`config.mk`:
```
export PLATFORM = ihp-sg13g2
export DESIGN_NAME = fil2dma_rd_ctrl_flat
export DESIGN_NICKNAME = d
export VERILOG_FILES = /design/src/rtl/fil2dma_rd_ctrl_if.sv /design/src/rtl/fil2dma_rd_ctrl.sv /design/src/flat_wrapper.sv
export SDC_FILE = /design/constraint.sdc
export NUM_CORES = 1
export LEC_CHECK = 0
export BUFFER_PORTS_ARGS = -buffer_cell sg13g2_buf_2
export CORE_MARGIN = 25
export CORE_UTILIZATION = 45
export CTS_CLUSTER_SIZE = 4
export DETAILED_ROUTE_END_ITERATION = 8
export PLACE_DENSITY = 0.68
export SYNTH_ARGS = -nofsm -noshare
export SYNTH_HDL_FRONTEND = slang
export SYNTH_SLANG_ARGS = --single-unit
export TNS_END_PERCENT = 5
```
`constraint.sdc`:
```
create_clock -name fil_clk -period 2.72 [get_ports fil_clk]
set_clock_uncertainty 0.05 [all_clocks]
set_input_delay 0.272 -clock fil_clk [delete_from_list [all_inputs] [get_ports fil_clk]]
set_output_delay 0.272 -clock fil_clk [all_outputs]
set_load 0.005 [all_outputs]
```
`src/rtl/fil2dma_rd_ctrl_if.sv`:
```
// FIFO read port and DMA write-data stream seen by the fil2dma read controller.
// master = controller side, slave = FIFO/DMA side.
interface fil2dma_rd_ctrl_if #(
  parameter int DATA_W = 32
);
  logic              fifo_empty;
  logic [DATA_W-1:0] fifo_rdata;
  logic              fifo_rd;
  logic              dma_valid;
  logic [DATA_W-1:0] dma_data;
  logic              dma_last;
  logic              dma_ready;

  modport master (
    input  fifo_empty, fifo_rdata, dma_ready,
    output fifo_rd, dma_valid, dma_data, dma_last
  );

  modport slave (
    output fifo_empty, fifo_rdata, dma_ready,
    input  fifo_rd, dma_valid, dma_data, dma_last
  );
endinterface

```
`src/rtl/fil2dma_rd_ctrl.sv`:
```
// Pops the fil2dma FIFO, hides its 1-cycle read latency in a 2-entry skid buffer
// and streams words to the DMA engine, flagging every BURST_LEN-th beat as last.
//
//  state | meaning
//  IDLE  | nothing buffered or in flight, no reads
//  RUN   | reading FIFO whenever a buffer slot is free
//  DRAIN | reads stopped, finishing in-flight word and emptying buffer
module fil2dma_rd_ctrl #(
  parameter int DATA_W    = 32,
  parameter int BURST_LEN = 4,
  parameter int CNT_W     = 16
) (
  input  logic              fil_clk,
  input  logic              fil_rst,
  input  logic              rd_en,
  fil2dma_rd_ctrl_if.master bus,
  output logic              busy,
  output logic [CNT_W-1:0]  burst_cnt
);
  localparam int BI_W = (BURST_LEN > 1) ? $clog2(BURST_LEN) : 1;
  localparam logic [BI_W-1:0] LAST_IDX = BI_W'(BURST_LEN - 1);

  typedef enum logic [1:0] {IDLE, RUN, DRAIN} state_t;

  state_t            state;
  logic [DATA_W-1:0] skid [2];
  logic              wr_ptr;
  logic              rd_ptr;
  logic [1:0]        occ;
  logic              inflight;
  logic [BI_W-1:0]   beat_idx;
  logic              pop;
  logic              rd;
  logic [2:0]        used;

  assign pop  = bus.dma_valid & bus.dma_ready;
  assign used = {1'b0, occ} + {2'b00, inflight};
  // A slot freed by this cycle's transfer is reusable at once, which keeps
  // the stream at one beat per cycle while never exceeding two entries.
  assign rd   = (state == RUN) && !bus.fifo_empty && (used < (3'd2 + {2'b00, pop}));

  assign bus.fifo_rd   = rd;
  assign bus.dma_valid = (occ != 2'd0);
  assign bus.dma_data  = skid[rd_ptr];
  assign bus.dma_last  = (beat_idx == LAST_IDX) && bus.dma_valid;

  always_ff @(posedge fil_clk or posedge fil_rst) begin
    if (fil_rst) begin
      state     <= IDLE;
      busy      <= 1'b0;
      skid[0]   <= '0;
      skid[1]   <= '0;
      wr_ptr    <= 1'b0;
      rd_ptr    <= 1'b0;
      occ       <= 2'd0;
      inflight  <= 1'b0;
      beat_idx  <= '0;
      burst_cnt <= '0;
    end else begin
      inflight <= rd;
      if (inflight) begin
        skid[wr_ptr] <= bus.fifo_rdata;
        wr_ptr       <= ~wr_ptr;
      end
      if (pop) begin
        rd_ptr <= ~rd_ptr;
        if (beat_idx == LAST_IDX) begin
          beat_idx  <= '0;
          burst_cnt <= burst_cnt + 1'b1;
        end else begin
          beat_idx <= beat_idx + 1'b1;
        end
      end
      occ <= occ + {1'b0, inflight} - {1'b0, pop};

      case (state)
        IDLE: begin
          if (rd_en) begin
            state <= RUN;
            busy  <= 1'b1;
          end
        end
        RUN: begin
          if (!rd_en) state <= DRAIN;
        end
        DRAIN: begin
          if (rd_en) begin
            state <= RUN;
          end else if (occ == 2'd0 && !inflight) begin
            state <= IDLE;
            busy  <= 1'b0;
          end
        end
        default: begin
          state <= IDLE;
          busy  <= 1'b0;
        end
      endcase
    end
  end
endmodule
```
`src/flat_wrapper.sv`:
```
// flat-port wrapper written by rule: the top's interface ports become plain ports
module fil2dma_rd_ctrl_flat 
#(
  parameter int DATA_W    = 32,
  parameter int BURST_LEN = 4,
  parameter int CNT_W     = 16
)
  (fil_clk, fil_rst, rd_en, busy, burst_cnt, bus_fifo_empty, bus_fifo_rdata, bus_dma_ready, bus_fifo_rd, bus_dma_valid, bus_dma_data, bus_dma_last);
  fil2dma_rd_ctrl_if #(.DATA_W(DATA_W)) bus_i ();
  input  logic fil_clk;
  input  logic fil_rst;
  input  logic rd_en;
  output logic busy;
  output logic [CNT_W-1:0] burst_cnt;
  input wire logic [$bits(bus_i.fifo_empty)-1:0] bus_fifo_empty;
  input wire logic [$bits(bus_i.fifo_rdata)-1:0] bus_fifo_rdata;
  input wire logic [$bits(bus_i.dma_ready)-1:0] bus_dma_ready;
  output wire logic [$bits(bus_i.fifo_rd)-1:0] bus_fifo_rd;
  output wire logic [$bits(bus_i.dma_valid)-1:0] bus_dma_valid;
  output wire logic [$bits(bus_i.dma_data)-1:0] bus_dma_data;
  output wire logic [$bits(bus_i.dma_last)-1:0] bus_dma_last;
  assign bus_i.fifo_empty = bus_fifo_empty;
  assign bus_i.fifo_rdata = bus_fifo_rdata;
  assign bus_i.dma_ready = bus_dma_ready;
  assign bus_fifo_rd = bus_i.fifo_rd;
  assign bus_dma_valid = bus_i.dma_valid;
  assign bus_dma_data = bus_i.dma_data;
  assign bus_dma_last = bus_i.dma_last;
  fil2dma_rd_ctrl #(.DATA_W(DATA_W), .BURST_LEN(BURST_LEN), .CNT_W(CNT_W)) u_core (.fil_clk(fil_clk), .fil_rst(fil_rst), .rd_en(rd_en), .bus(bus_i), .busy(busy), .burst_cnt(burst_cnt));
endmodule
```
==> results of run 1 <==
==> Yosys cell counts (all sizes together) <==
cell type	instances	share of area, %
mux2	96	25
dfrbpq	90	62
xnor2	17	3.5
buf	15	2.1
inv	6	0.46
nand3	6	0.77
nand4	6	0.92
a21oi	5	0.64
nand2	5	0.51
and2	4	0.51
nor2	4	0.41
nor2b	4	0.51
xor2	4	0.82
nand2b	3	0.38
nor3	3	0.38
o21ai	3	0.38
and4	2	0.41
or2	2	0.28
nor4	1	0.31
==> critical path, cell delays in order (launching register included) <==
cell             delay, ps
sg13g2_dfrbpq_1        290
sg13g2_buf_1           250
sg13g2_buf_1           260
sg13g2_mux2_1          220
sg13g2_buf_2            80
==> cell type report <==
| cell class | instances | area [µm²] | area share [%] |
|---|---|---|---|
| inverter | 6 | 32.7 | 0.389 |
| timing repair buffer | 119 | 1030 | 12.3 |
| clock inverter | 6 | 32.7 | 0.389 |
| multi-input combinational | 165 | 2500 | 29.8 |
| sequential | 90 | 4410 | 52.5 |
| clock buffer | 17 | 392 | 4.67 |
==> cell usage in the layout (no fill, tap or decap), types with 2 or more instances in the layout <==
cell type and count:
sg13g2_xor2_1 4, sg13g2_nand4_1 6, sg13g2_nand2_1 5, sg13g2_nand2b_1 3, sg13g2_buf_1 30, sg13g2_xnor2_1 17
sg13g2_mux2_1 96, sg13g2_nor2_1 4, sg13g2_o21ai_1 3, sg13g2_nand3_1 6, sg13g2_buf_2 88, sg13g2_dfrbpq_1 90
sg13g2_and2_1 4, sg13g2_nor3_1 3, sg13g2_inv_1 12, sg13g2_a21oi_1 5, sg13g2_buf_8 16, sg13g2_nor2b_1 4
sg13g2_and4_1 2
==> cells by family after synthesis <==
kind of cell    Yosys count  share of synthesized area (%)
buf+inv                  21                           2.61
mux                      96                           24.5
simple gates             40                           5.40
xor+xnor                 21                           4.30
compound gates            8                           1.02
flops                    90                           62.1
==> per-layer routing <==
metal	wire, µm	GRT usage (%)	up-vias
Metal1	-	-	1289
Metal2	6100	12.3	1080
Metal3	6010	9.84	13
Metal4	63	0	0
Metal5	0	0	-
==> power groups by stage <==
| stage | sequential (mW) | clock [mW] | combinational (mW) |
|---|---|---|---|
| 2_1_floorplan | 2.66 | 0 | 0.731 |
| 3_3_place_gp | 2.72 | 0 | 1.15 |
| 3_5_place_dp | 2.73 | 0 | 1.15 |
| 4_1_cts | 2.71 | 0.787 | 1.17 |
| 5_1_grt | 2.75 | 0.838 | 1.25 |
| 6_report | 2.70 | 0.767 | 1.13 |
==> worst max path at each step <==
| stage | endpoint | slack, ps | cells after the start |
|---|---|---|---|
| 2_1_floorplan | u_core.beat_idx[0]$_DFFE_PP0P_ | 640 | 1 |
| 3_3_place_gp | u_core.burst_cnt[8]$_DFFE_PP0P_ | 1270 | 6 |
| 3_5_place_dp | u_core.burst_cnt[14]$_DFFE_PP0P_ | 1240 | 6 |
| 4_1_cts | bus_dma_data[6] | 920 | 4 |
| 5_1_grt | bus_dma_data[6] | 820 | 4 |
| 6_report | bus_dma_data[5] | 960 | 4 |
==> per-stage QoR <==
stage	std cells	hold slack (ps)	cell area, µm²	power, mW
floorplan	276	214	7100	3.39
global placement	379	221	7960	3.87
detailed placement	379	220	7960	3.88
CTS	403	9.88	8400	4.66
global route	403	1.47	8400	4.84
finish	403	24.4	8400	4.60
==> registers in the layout (all words and copies together), names as in the netlist, 2 cells and up <==
register,flops
u_core.beat_idx,2
u_core.burst_cnt,16
u_core.skid,64
u_core.occ,2
u_core.state,2
==> load_flow_metrics.sql, run 1 <==
INSERT INTO impl_metrics (metric_group, metric, value, unit) VALUES
('clock_network', 'tritoncts_num_sinks', '90', ''),
('die', 'rows', '32', ''),
('run', 'drv_cap', '0', ''),
('final_layout', 'antenna-diode-count', '0', ''),
('route', 'first_pass_iters', '4', ''),
('critical_path', 'cp-start-kind', 'register', ''),
('die', 'ios', '89', ''),
('power', 'p_int', '3.70', 'mW'),
('route', 'avgViaCountPerCell', '5.91', ''),
('sta', 'finalWorstPathRequiredPeriod', '1760', 'ps'),
('placed_design', 'gpl.final_weighted_congestion', '0.526', ''),
('global_routing', 'first_global_vias', '2749', ''),
('worst_hold_path', 'hold_path_depth', '2', ''),
('die', 'dieWidth', '176', 'µm'),
('critical_path', 'crit_path_end_kind', 'output pin', ''),
('clock_network', 'clk_path_buf_depth', '2', ''),
('critical_path', 'worst-r2r-cell-count', '5', ''),
('global_routing', 'grt_use_total', '5.49', '%'),
('logic_synthesis', 'number_of_distinct_library_cells_after_synthesis', '23', ''),
('global_routing', 'grt_start_max_net_pins', '17', ''),
('final_layout', 'fillCellCount', '779', ''),
('critical_path', 'worstReg2RegEnd', 'u_core.burst_cnt[14]$_DFFE_PP0P_', ''),
('clock_network', 'cts_hold_buf', '1', ''),
('logic_synthesis', 'netlist_area_pre_place', '7100', 'µm²'),
('route', 'wl_per_cell', '30.2', 'µm'),
('clock_network', 'clk_transition_reported_paths', '30', 'ps'),
('route', 'detail_route.drc_violations', '0', ''),
('worst_hold_path', 'min-delay-start', 'rd_en', ''),
('final_layout', 'layout-area-overhead-vs-synth', '18.4', '%'),
('critical_path', 'crit_type', 'register to output pin', ''),
('clock_network', 'htree_levels', '4', ''),
('final_layout', 'final_layout_size_suffix_gt1_share', '26.6', '%'),
('die', 'floorplan.core_area', '15100', 'µm²'),
('logic_synthesis', 'ys_ff_latch', '90', ''),
('critical_path', 'critical_path.reg2reg.startpoint', 'u_core.occ[1]$_DFF_PP0_', ''),
('placed_design', 'detailed_place_hpwl', '9660', 'µm'),
('sta', 'timing.final.setup_violations', '0', ''),
('sta', 'timing_hold_violations_final', '0', ''),
('clock_network', 'cts.root.buffer_cell', 'sg13g2_buf_4', ''),
('outcome', 'outcome', 'finished, violations left', ''),
('logic_synthesis', 'sequential_share_of_the_synthesized_area', '62.1', '%'),
('critical_path', 'cp.arrival', '1440', 'ps'),
('die', 'die_h', '176', 'µm'),
('power', 'power.sequential.fraction', '58.8', '%'),
('sta', 'drv_fanout', '1', ''),
('clock_network', 'post_cts.resized_instances', '0', ''),
('global_routing', 'grt_remaining_overflow', '0', ''),
('logic_synthesis', 'mapped_avg_cell_area', '25.7', 'µm²'),
('die', 'well_tap_count', '0', ''),
('outcome', 'violations', 'fanout limit', ''),
('route', 'vias', '2382', ''),
('clock_network', 'cts.repair_timing.setup_buffer_count', '0', ''),
('sta', 'drv_slew', '0', ''),
('route', 'postRouteAntennaNets', '0', ''),
('global_routing', 'antenna_found_initial', '0', ''),
('route', 'first_iter_violations', '95', ''),
('critical_path', 'critPathRequiredTime', '2400', 'ps'),
('logic_synthesis', 'synthesis.yosys.warnings', '1', ''),
('route', 'postRouteWirelength', '12200', 'µm'),
('power', 'power.combinational.fraction', '24.5', '%'),
('power', 'clockPowerShare', '16.7', '%'),
('power', 'power.net_switching', '902', 'µW'),
('final_layout', 'final_util', '55.6', '%'),
('sta', 'rsz0062_at_grt', 'no', ''),
('sta', 'slew_headroom', '84.1', '%'),
('power', 'p_sw_share', '19.6', '%'),
('critical_path', 'worstPathMaxFanout', '8', ''),
('worst_hold_path', 'hold_path_class', 'input pin to register', ''),
('clock_network', 'numCtsBuffers', '17', ''),
('placed_design', 'port-buffer-count', '88', ''),
('global_routing', 'first_pass_grt_wire_length', '18900', 'µm');
No activity file was read; power rests on OpenSTA's default activity.
==> run 2: changes to the inputs <==
==> constraint.sdc (replaced) <==
create_clock -name fil_clk -period 1.8 [get_ports fil_clk]
set_clock_uncertainty 0.05 [all_clocks]
set_input_delay 0.18 -clock fil_clk [delete_from_list [all_inputs] [get_ports fil_clk]]
set_output_delay 0.18 -clock fil_clk [all_outputs]
set_load 0.005 [all_outputs]
==> run 2 against run 1 <==
Routed wire length up 4.5%. Clock power up 53%. Setup slack worse by 620 ps. Global-route usage up 0.25 points. Die area unchanged. Count of clock-buffer cells in the layout unchanged. Register-to-register slack worse by 770 ps. Final cell count up 8.9%. Power up 53%. First-iteration DRC count up 20%. The flow still finishes with violations (fanout limit). Sequential power up 51%. Non-clock buffer count up 36.
==> load_flow_metrics.sql, run 2 (synthesized netlist as in run 1, its figures left out) <==
INSERT INTO impl_metrics (metric_group, metric, value, unit) VALUES
('run', 'drv_cap', '0', ''),
('worst_hold_path', 'hold_path_depth', '4', ''),
('sta', 'max_freq', '0.683', 'GHz'),
('power', 'power_density', '781', 'nW/µm²'),
('route', 'vias', '2507', ''),
('global_routing', 'globalRoute.busiestLayer', 'Metal2', ''),
('placed_design', 'place_inst', '382', ''),
('die', 'die_area', '30800', 'µm²'),
('sta', 'drv_fanout', '1', ''),
('die', 'well_tap_count', '0', ''),
('critical_path', 'crit_path_end_kind', 'output pin', ''),
('critical_path', 'worst-r2r-cell-count', '5', ''),
('global_routing', 'globalRoutemetal4Util', '0', '%'),
('final_layout', 'fin_cells', '439', ''),
('final_layout', 'largest_reg_flops', '64', ''),
('global_routing', 'first_pass_grt_wire_length', '19900', 'µm'),
('sta', 'timing.final.setup_violations', '0', ''),
('critical_path', 'crit_type', 'register to output pin', ''),
('global_routing', 'grt_start_max_net_pins', '17', ''),
('die', 'floorplan.core_area', '15100', 'µm²'),
('outcome', 'violations', 'fanout limit', ''),
('critical_path', 'worstPathMaxFanout', '8', ''),
('placed_design', 'port-buffer-count', '88', ''),
('clock_network', 'htree_levels', '4', ''),
('power', 'power.combinational.fraction', '25.1', '%'),
('route', 'postRouteWirelength', '12700', 'µm'),
('clock_network', 'tritoncts_num_sinks', '90', ''),
('final_layout', 'reg.largest.list', 'u_core.skid (64), u_core.burst_cnt (16)', ''),
('final_layout', 'layout.nets', '472', ''),
('sta', 'setup_total_negative_slack', '0', 'ps'),
('placed_design', 'gpl.final_weighted_congestion', '0.530', ''),
('clock_network', 'clk_latency_worst_skew_pair', '340', 'ps'),
('clock_network', 'numCtsBuffers', '17', ''),
('final_layout', 'final_layout_size_suffix_gt1_share', '25.3', '%'),
('sta', 'finalWorstPathRequiredPeriod', '1460', 'ps'),
('sta', 'drv_slew', '0', ''),
('global_routing', 'grt_remaining_overflow', '0', ''),
('sta', 'pin_slew_with_the_least_headroom_to_its_limit', '293', 'ps'),
('global_routing', 'first_global_vias', '2899', ''),
('final_layout', 'multiInputGateArea', '2500', 'µm²'),
('power', 'clockPowerShare', '16.6', '%'),
('critical_path', 'cp.arrival', '1230', 'ps'),
('route', 'wl_per_cell', '29.0', 'µm'),
('global_routing', 'groute.layer.metal2.usage', '14.1', '%'),
('clock_network', 'clk_transition_reported_paths', '30', 'ps'),
('clock_network', 'cts.root.buffer_cell', 'sg13g2_buf_4', ''),
('sta', 'timing.final.crit_share', '81.3', '%'),
('die', 'dieWidth', '176', 'µm'),
('route', 'avgViaCountPerCell', '5.71', ''),
('route', 'postRouteAntennaNets', '0', ''),
('sta', 'rsz0062_at_grt', 'no', ''),
('critical_path', 'critPathRequiredTime', '1570', 'ps'),
('final_layout', 'fillCellCount', '735', ''),
('sta', 'timing_hold_violations_final', '0', ''),
('final_layout', 'final_util', '59.5', '%'),
('die', 'rows', '32', ''),
('final_layout', 'final_common_cell', 'sg13g2_mux2_1', ''),
('power', 'power.net_switching', '1.39', 'mW'),
('route', 'first_pass_iters', '4', ''),
('power', 'ir_drop', '7.76', 'mV'),
('final_layout', 'ff_latch_area', '4410', 'µm²'),
('die', 'starting_density', '47.0', '%'),
('critical_path', 'cp-start-kind', 'register', ''),
('die', 'ios', '89', ''),
('power', 'total_leakage_power', '456', 'nW'),
('outcome', 'outcome', 'finished, violations left', ''),
('global_routing', 'antenna_found_initial', '0', ''),
('final_layout', 'antenna-diode-count', '0', ''),
('placed_design', 'detailed_place_hpwl', '9730', 'µm'),
('route', 'first_iter_violations', '114', ''),
('final_layout', 'regMostFlops', 'u_core.skid', ''),
('sta', 'slew_headroom', '88.3', '%'),
('clock_network', 'tritoncts_clock_tree', 'done', ''),
('global_routing', 'grt_use_total', '5.74', '%'),
('clock_network', 'clk_path_buf_depth', '2', ''),
('power', 'power.sequential.fraction', '58.3', '%'),
('die', 'die_h', '176', 'µm'),
('global_routing', 'groute.layer.metal3.usage', '9.38', '%'),
('power', 'p_sw_share', '19.7', '%'),
('power', 'p_int', '5.63', 'mW'),
('route', 'detail_route.drc_violations', '0', ''),
('final_layout', 'layout-area-overhead-vs-synth', '26.6', '%'),
('final_layout', 'most-common-layout-cells', 'sg13g2_mux2_1 (96), sg13g2_buf_2 (90), sg13g2_dfrbpq_1 (90), sg13g2_dlygate4sd3_1 (34), sg13g2_buf_1 (30)', ''),
('worst_hold_path', 'hold_path_class', 'input pin to register', '');
## run 2: metrics by stage
step | total power, mW | setup WS, ps | area, µm² | hold slack [ps]
4_1_cts | 7.12 | 292 | 8980 | 74.3
3_5_place_dp | 5.88 | 516 | 8000 | 225
6_report | 7.02 | 337 | 8980 | 97.0
2_1_floorplan | 5.12 | 577 | 7100 | 183
3_3_place_gp | 5.84 | 580 | 8000 | 223
5_1_grt | 7.39 | 230 | 8980 | 94.4
## run 2: worst max-delay path, cell delays in order, from the launching register on
cell and delay (ps):
sg13g2_dfrbpq_1 320, sg13g2_buf_1 280, sg13g2_mux2_1 220, sg13g2_buf_2 80
## run 2: path summary, 6_finish.rpt
check | from | endpoint | slack, ps
worst max-delay path | u_core.rd_ptr$_DFFE_PP0P_ | bus_dma_data[19] | 340
worst min-delay path | bus_dma_ready | u_core.occ[0]$_DFF_PP0_ | 100
worst max register to register | u_core.beat_idx[1]$_DFFE_PP0P_ | u_core.burst_cnt[15]$_DFFE_PP0P_ | 540
worst min register to register | u_core.burst_cnt[15]$_DFFE_PP0P_ | u_core.burst_cnt[15]$_DFFE_PP0P_ | 230
max in group asynchronous | fil_rst | u_core.skid[39]$_DFFE_PP0P_ | 1130
min in group asynchronous | fil_rst | u_core.burst_cnt[0]$_DFFE_PP0P_ | 210
## run 2: layout make-up
type | instances | area share [%]
clock buffer | 17 | 4.36
sequential | 90 | 49.1
multi-input combinational | 165 | 27.9
clock inverter | 6 | 0.364
timing repair buffer | 155 | 18.0
inverter | 6 | 0.384
## run 2: per-layer routing
layer / wire, µm / vias to the layer above
Metal5: 0 / -
Metal4: 9 / 0
Metal1: - / 1364
Metal2: 6960 / 1137
Metal3: 5760 / 6
## run 2: power by group through the flow
stage | Clock (mW) | Combinational [mW] | Sequential, mW
finish | 1.17 | 1.76 | 4.09
global route | 1.28 | 1.94 | 4.16
CTS | 1.20 | 1.82 | 4.10
detailed placement | 0 | 1.75 | 4.13
global placement | 0 | 1.74 | 4.10
floorplan | 0 | 1.10 | 4.01
## run 2: what timing repair did
| action | CTS | global route |
|---|---|---|
| resized for setup | 0 | 0 |
| endpoints found under the hold margin | 66 | 0 |
| hold buffers | 34 | 0 |
| setup buffers | 0 | 0 |
==> run 3: changes to the inputs <==
--- a/config.mk
+++ b/config.mk
@@ -5,6 +5,7 @@
 export SDC_FILE = /design/constraint.sdc
 export NUM_CORES = 1
 export LEC_CHECK = 0
+export ABC_AREA = 1
 export BUFFER_PORTS_ARGS = -buffer_cell sg13g2_buf_2
 export CORE_MARGIN = 25
 export CORE_UTILIZATION = 45
==> constraint.sdc (replaced) <==
create_clock -name fil_clk -period 1.4 [get_ports fil_clk]
set_clock_uncertainty 0.05 [all_clocks]
set_input_delay 0.14 -clock fil_clk [delete_from_list [all_inputs] [get_ports fil_clk]]
set_output_delay 0.14 -clock fil_clk [all_outputs]
set_load 0.005 [all_outputs]
==> run 3 against run 2 <==
The run still ends with fanout limit unresolved. Register-to-register slack worse by 450 ps. Highest routed layer unchanged. Synthesized cell count up 41%. Sequential cell count unchanged. Worst hold slack better by 140 ps. Area after synthesis up 1.1%. Critical endpoint is now u_core.burst_cnt[15]$_DFFE_PP0P_. Clock power up 30%. Sequential power up 27%. Sequential share of layout area down 1.7 points. Power up 27%. Via count up 23%. Largest power group unchanged.
==> load_flow_metrics.sql, run 3 <==
INSERT INTO impl_metrics (metric_group, metric, value, unit) VALUES
('power', 'total_leakage_power', '469', 'nW'),
('logic_synthesis', 'mapped_avg_cell_area', '18.4', 'µm²'),
('global_routing', 'grt_start_max_net_pins', '17', ''),
('worst_hold_path', 'hold_path_depth', '3', ''),
('critical_path', 'crit_path_start', 'u_core.burst_cnt[5]$_DFFE_PP0P_', ''),
('critical_path', 'worst-r2r-setup-slack', '90', 'ps'),
('final_layout', 'reg.largest.list', 'u_core.skid (64), u_core.burst_cnt (16)', ''),
('global_routing', 'grt_use_total', '5.95', '%'),
('final_layout', 'antenna-diode-count', '0', ''),
('die', 'rows', '33', ''),
('logic_synthesis', 'synthesis.yosys.warnings', '1', ''),
('clock_network', 'cts.root.buffer_cell', 'sg13g2_buf_4', ''),
('clock_network', 'clk_latency_worst_skew_pair', '330', 'ps'),
('sta', 'timing.final.crit_share', '93.6', '%'),
('critical_path', 'crit_type', 'register to register', ''),
('placed_design', 'dpl_worst_slack', '58.1', 'ps'),
('placed_design', 'place_inst', '506', ''),
('die', 'starting_density', '45.7', '%'),
('logic_synthesis', 'netlist_instances', '389', ''),
('critical_path', 'worst-path-buf-inv', '1', ''),
('critical_path', 'critPathRequiredTime', '1570', 'ps'),
('final_layout', 'final_layout_size_suffix_gt1_share', '23.2', '%'),
('logic_synthesis', 'synth_top_area_share', '61.5', '%'),
('final_layout', 'final_area', '9330', 'µm²'),
('final_layout', 'most-common-layout-cells', 'sg13g2_buf_2 (95), sg13g2_dfrbpq_1 (85), sg13g2_nand2_1 (77), sg13g2_o21ai_1 (67), sg13g2_inv_1 (54)', ''),
('global_routing', 'first_global_vias', '3293', ''),
('route', 'first_iter_violations', '94', ''),
('final_layout', 'regMostFlops', 'u_core.skid', ''),
('critical_path', 'worstPathMaxFanout', '3', ''),
('die', 'die_area', '31100', 'µm²'),
('outcome', 'outcome', 'finished, violations left', ''),
('sta', 'drv_fanout', '1', ''),
('route', 'wl_per_cell', '23.8', 'µm'),
('outcome', 'violations', 'fanout limit', ''),
('power', 'power_density', '952', 'nW/µm²'),
('critical_path', 'critical_path.top_delay_family', 'simple AND/OR/NAND/NOR gates', ''),
('final_layout', 'layout.nets', '603', ''),
('die', 'well_tap_count', '0', ''),
('placed_design', 'port-buffer-count', '88', ''),
('clock_network', 'clk_path_buf_depth', '2', ''),
('critical_path', 'path_cells', 'nand2_1 > inv_1 > nand4_1 > nor3_2 > nand3_1 > nor3_2 > nand3_1 > nand2_1', ''),
('logic_synthesis', 'mappedNetlistNets', '426', ''),
('critical_path', 'cp.arrival', '1480', 'ps'),
('die', 'die_h', '176', 'µm'),
('clock_network', 'tritoncts_num_sinks', '90', ''),
('logic_synthesis', 'synth.top_cells.by_area', 'sg13g2_dfrbpq_1 (61%), sg13g2_o21ai_1 (8.5%), sg13g2_mux2_1 (8.1%)', ''),
('critical_path', 'critPathSlowestCell', 'sg13g2_dfrbpq_1', ''),
('global_routing', 'antenna_found_initial', '0', ''),
('logic_synthesis', 'synth.largest_area_cell', 'sg13g2_dfrbpq_1', ''),
('run', 'drv_cap', '0', ''),
('sta', 'rsz0062_at_grt', 'yes', ''),
('global_routing', 'first_pass_grt_wire_length', '21000', 'µm'),
('worst_hold_path', 'min-delay-start', 'rd_en', ''),
('worst_hold_path', 'whs_endpoint', 'u_core.state[1]$_DFFE_PP0P_', ''),
('route', 'avgViaCountPerCell', '5.42', ''),
('power', 'ir_drop', '8.55', 'mV'),
('logic_synthesis', 'yosys.cell_count.top_type', 'sg13g2_dfrbpq_1', ''),
('die', 'dieWidth', '176', 'µm'),
('placed_design', 'gpl.final_weighted_congestion', '0.555', ''),
('sta', 'drv_slew', '0', ''),
('clock_network', 'numCtsBuffers', '17', ''),
('route', 'postRouteAntennaNets', '0', ''),
('clock_network', 'clk_transition_reported_paths', '40', 'ps'),
('logic_synthesis', 'sequential_share_of_the_synthesized_area', '61.5', '%'),
('route', 'detail_route.drc_violations', '0', ''),
('sta', 'slew_headroom', '90.2', '%'),
('route', 'first_pass_iters', '4', ''),
('route', 'postRouteWirelength', '13600', 'µm'),
('final_layout', 'largest_reg_flops', '64', ''),
('final_layout', 'fin_cells', '570', ''),
('logic_synthesis', 'ys_ff_latch', '90', ''),
('route', 'vias', '3091', ''),
('sta', 'finalWorstPathRequiredPeriod', '1310', 'ps'),
('clock_network', 'tritoncts_clock_tree', 'done', ''),
('die', 'floorplan.core_area', '15700', 'µm²'),
('worst_hold_path', 'hold_path_class', 'input pin to register', ''),
('sta', 'timing.final.setup_violations', '0', ''),
('sta', 'setup_total_negative_slack', '0', 'ps'),
('logic_synthesis', 'dominantRegCellSynth', 'sg13g2_dfrbpq_1', ''),
('placed_design', 'detailed_place_hpwl', '10300', 'µm'),
('final_layout', 'layout-area-overhead-vs-synth', '30.0', '%'),
('critical_path', 'worstReg2RegEnd', 'u_core.burst_cnt[15]$_DFFE_PP0P_', ''),
('critical_path', 'critical_path.reg2reg.startpoint', 'u_core.burst_cnt[5]$_DFFE_PP0P_', ''),
('final_layout', 'final_common_cell', 'sg13g2_buf_2', ''),
('die', 'ios', '89', ''),
('sta', 'post-route-worst-setup-slack', '89.4', 'ps'),
('logic_synthesis', 'number_of_distinct_library_cells_after_synthesis', '21', ''),
('global_routing', 'grt_remaining_overflow', '0', ''),
('sta', 'max_freq', '0.763', 'GHz'),
('placed_design', 'placement.cell_area', '8270', 'µm²'),
('logic_synthesis', 'netlist_area_pre_place', '7170', 'µm²'),
('critical_path', 'critical-path-max-stage-delay', '210', 'ps'),
('critical_path', 'worst-r2r-cell-count', '8', ''),
('clock_network', 'htree_levels', '4', ''),
('logic_synthesis', 'commonest_cells_in_the_synthesized_netlist', 'sg13g2_dfrbpq_1 (90), sg13g2_nand2_1 (77), sg13g2_o21ai_1 (67), sg13g2_inv_1 (49), sg13g2_mux2_1 (32)', ''),
('sta', 'pin_slew_with_the_least_headroom_to_its_limit', '245', 'ps'),
('final_layout', 'fillCellCount', '798', ''),
('critical_path', 'crit_path_end_kind', 'register', ''),
('critical_path', 'cp-start-kind', 'register', ''),
('sta', 'timing_hold_violations_final', '0', '');
-- run 3: report_power, final --
group,internal (mW),total (mW),switching [mW]
Sequential,4.83,5.19,0.356
Combinational,1.26,2.18,0.925
Clock,0.874,1.52,0.641
Total,6.96,8.88,1.92
-- run 3: layer usage --
layer	wire, µm	vias up	share of wire (%)	global-route usage (%)
Metal1	-	1675	-	-
Metal2	6910	1396	51	13.9
Metal3	6580	20	49	10.3
Metal4	85	0	0.63	0
Metal5	0	-	0	0
-- run 3: final cells by class --
type,count,area [µm²],area share (%)
Clock buffer,17,392,4.20
Inverter,50,279,3.00
Clock inverter,6,32.7,0.350
Sequential cell,90,4420,47.4
Timing Repair Buffer,176,1850,19.8
Multi-Input combinational cell,231,2360,25.3
-- run 3: worst max-delay path by stage --
stage / endpoint / slack, ps / cells after the start
3_5_place_dp: u_core.burst_cnt[15]$_DFFE_PP0P_ / 60 / 10
5_1_grt: u_core.burst_cnt[15]$_DFFE_PP0P_ / -20 / 8
4_1_cts: bus_dma_data[25] / 8 / 4
2_1_floorplan: u_core.burst_cnt[15]$_DFFE_PP0P_ / 160 / 10
6_report: u_core.burst_cnt[15]$_DFFE_PP0P_ / 90 / 8
3_3_place_gp: u_core.burst_cnt[15]$_DFFE_PP0P_ / 130 / 11
-- run 3: repair_timing --
action,in CTS,in global routing
endpoints found under the hold margin,70,0
setup buffers,0,5
endpoints found under the setup margin,1,16
pin swaps,0,3
gates resized for setup,1,5
hold buffers,36,0
-- run 3: cell families after synthesis --
kind of cell	count (synthesis)	synth area share, %
AOI/OAI and AO/OA	72	9.13
xor gates and xnor gates	18	3.64
buffers and inverters	68	5.69
DFF	90	61.5
muxes	32	8.09
and+or+nand+nor	109	12.0
-- run 3: worst min-delay path, cell delays in order --
cell and delay (ps):
sg13g2_dlygate4sd3_1 340, sg13g2_buf_2 70, sg13g2_a21oi_1 30
-- run 3: through the flow --
stage	hold WS [ps]	power, mW	util [%]
detailed placement	211	7.38	52.7
floorplan	143	6.34	-
global route	216	9.36	59.5
global placement	210	7.30	52.7
CTS	220	8.98	59.2
finish	232	8.88	59.5
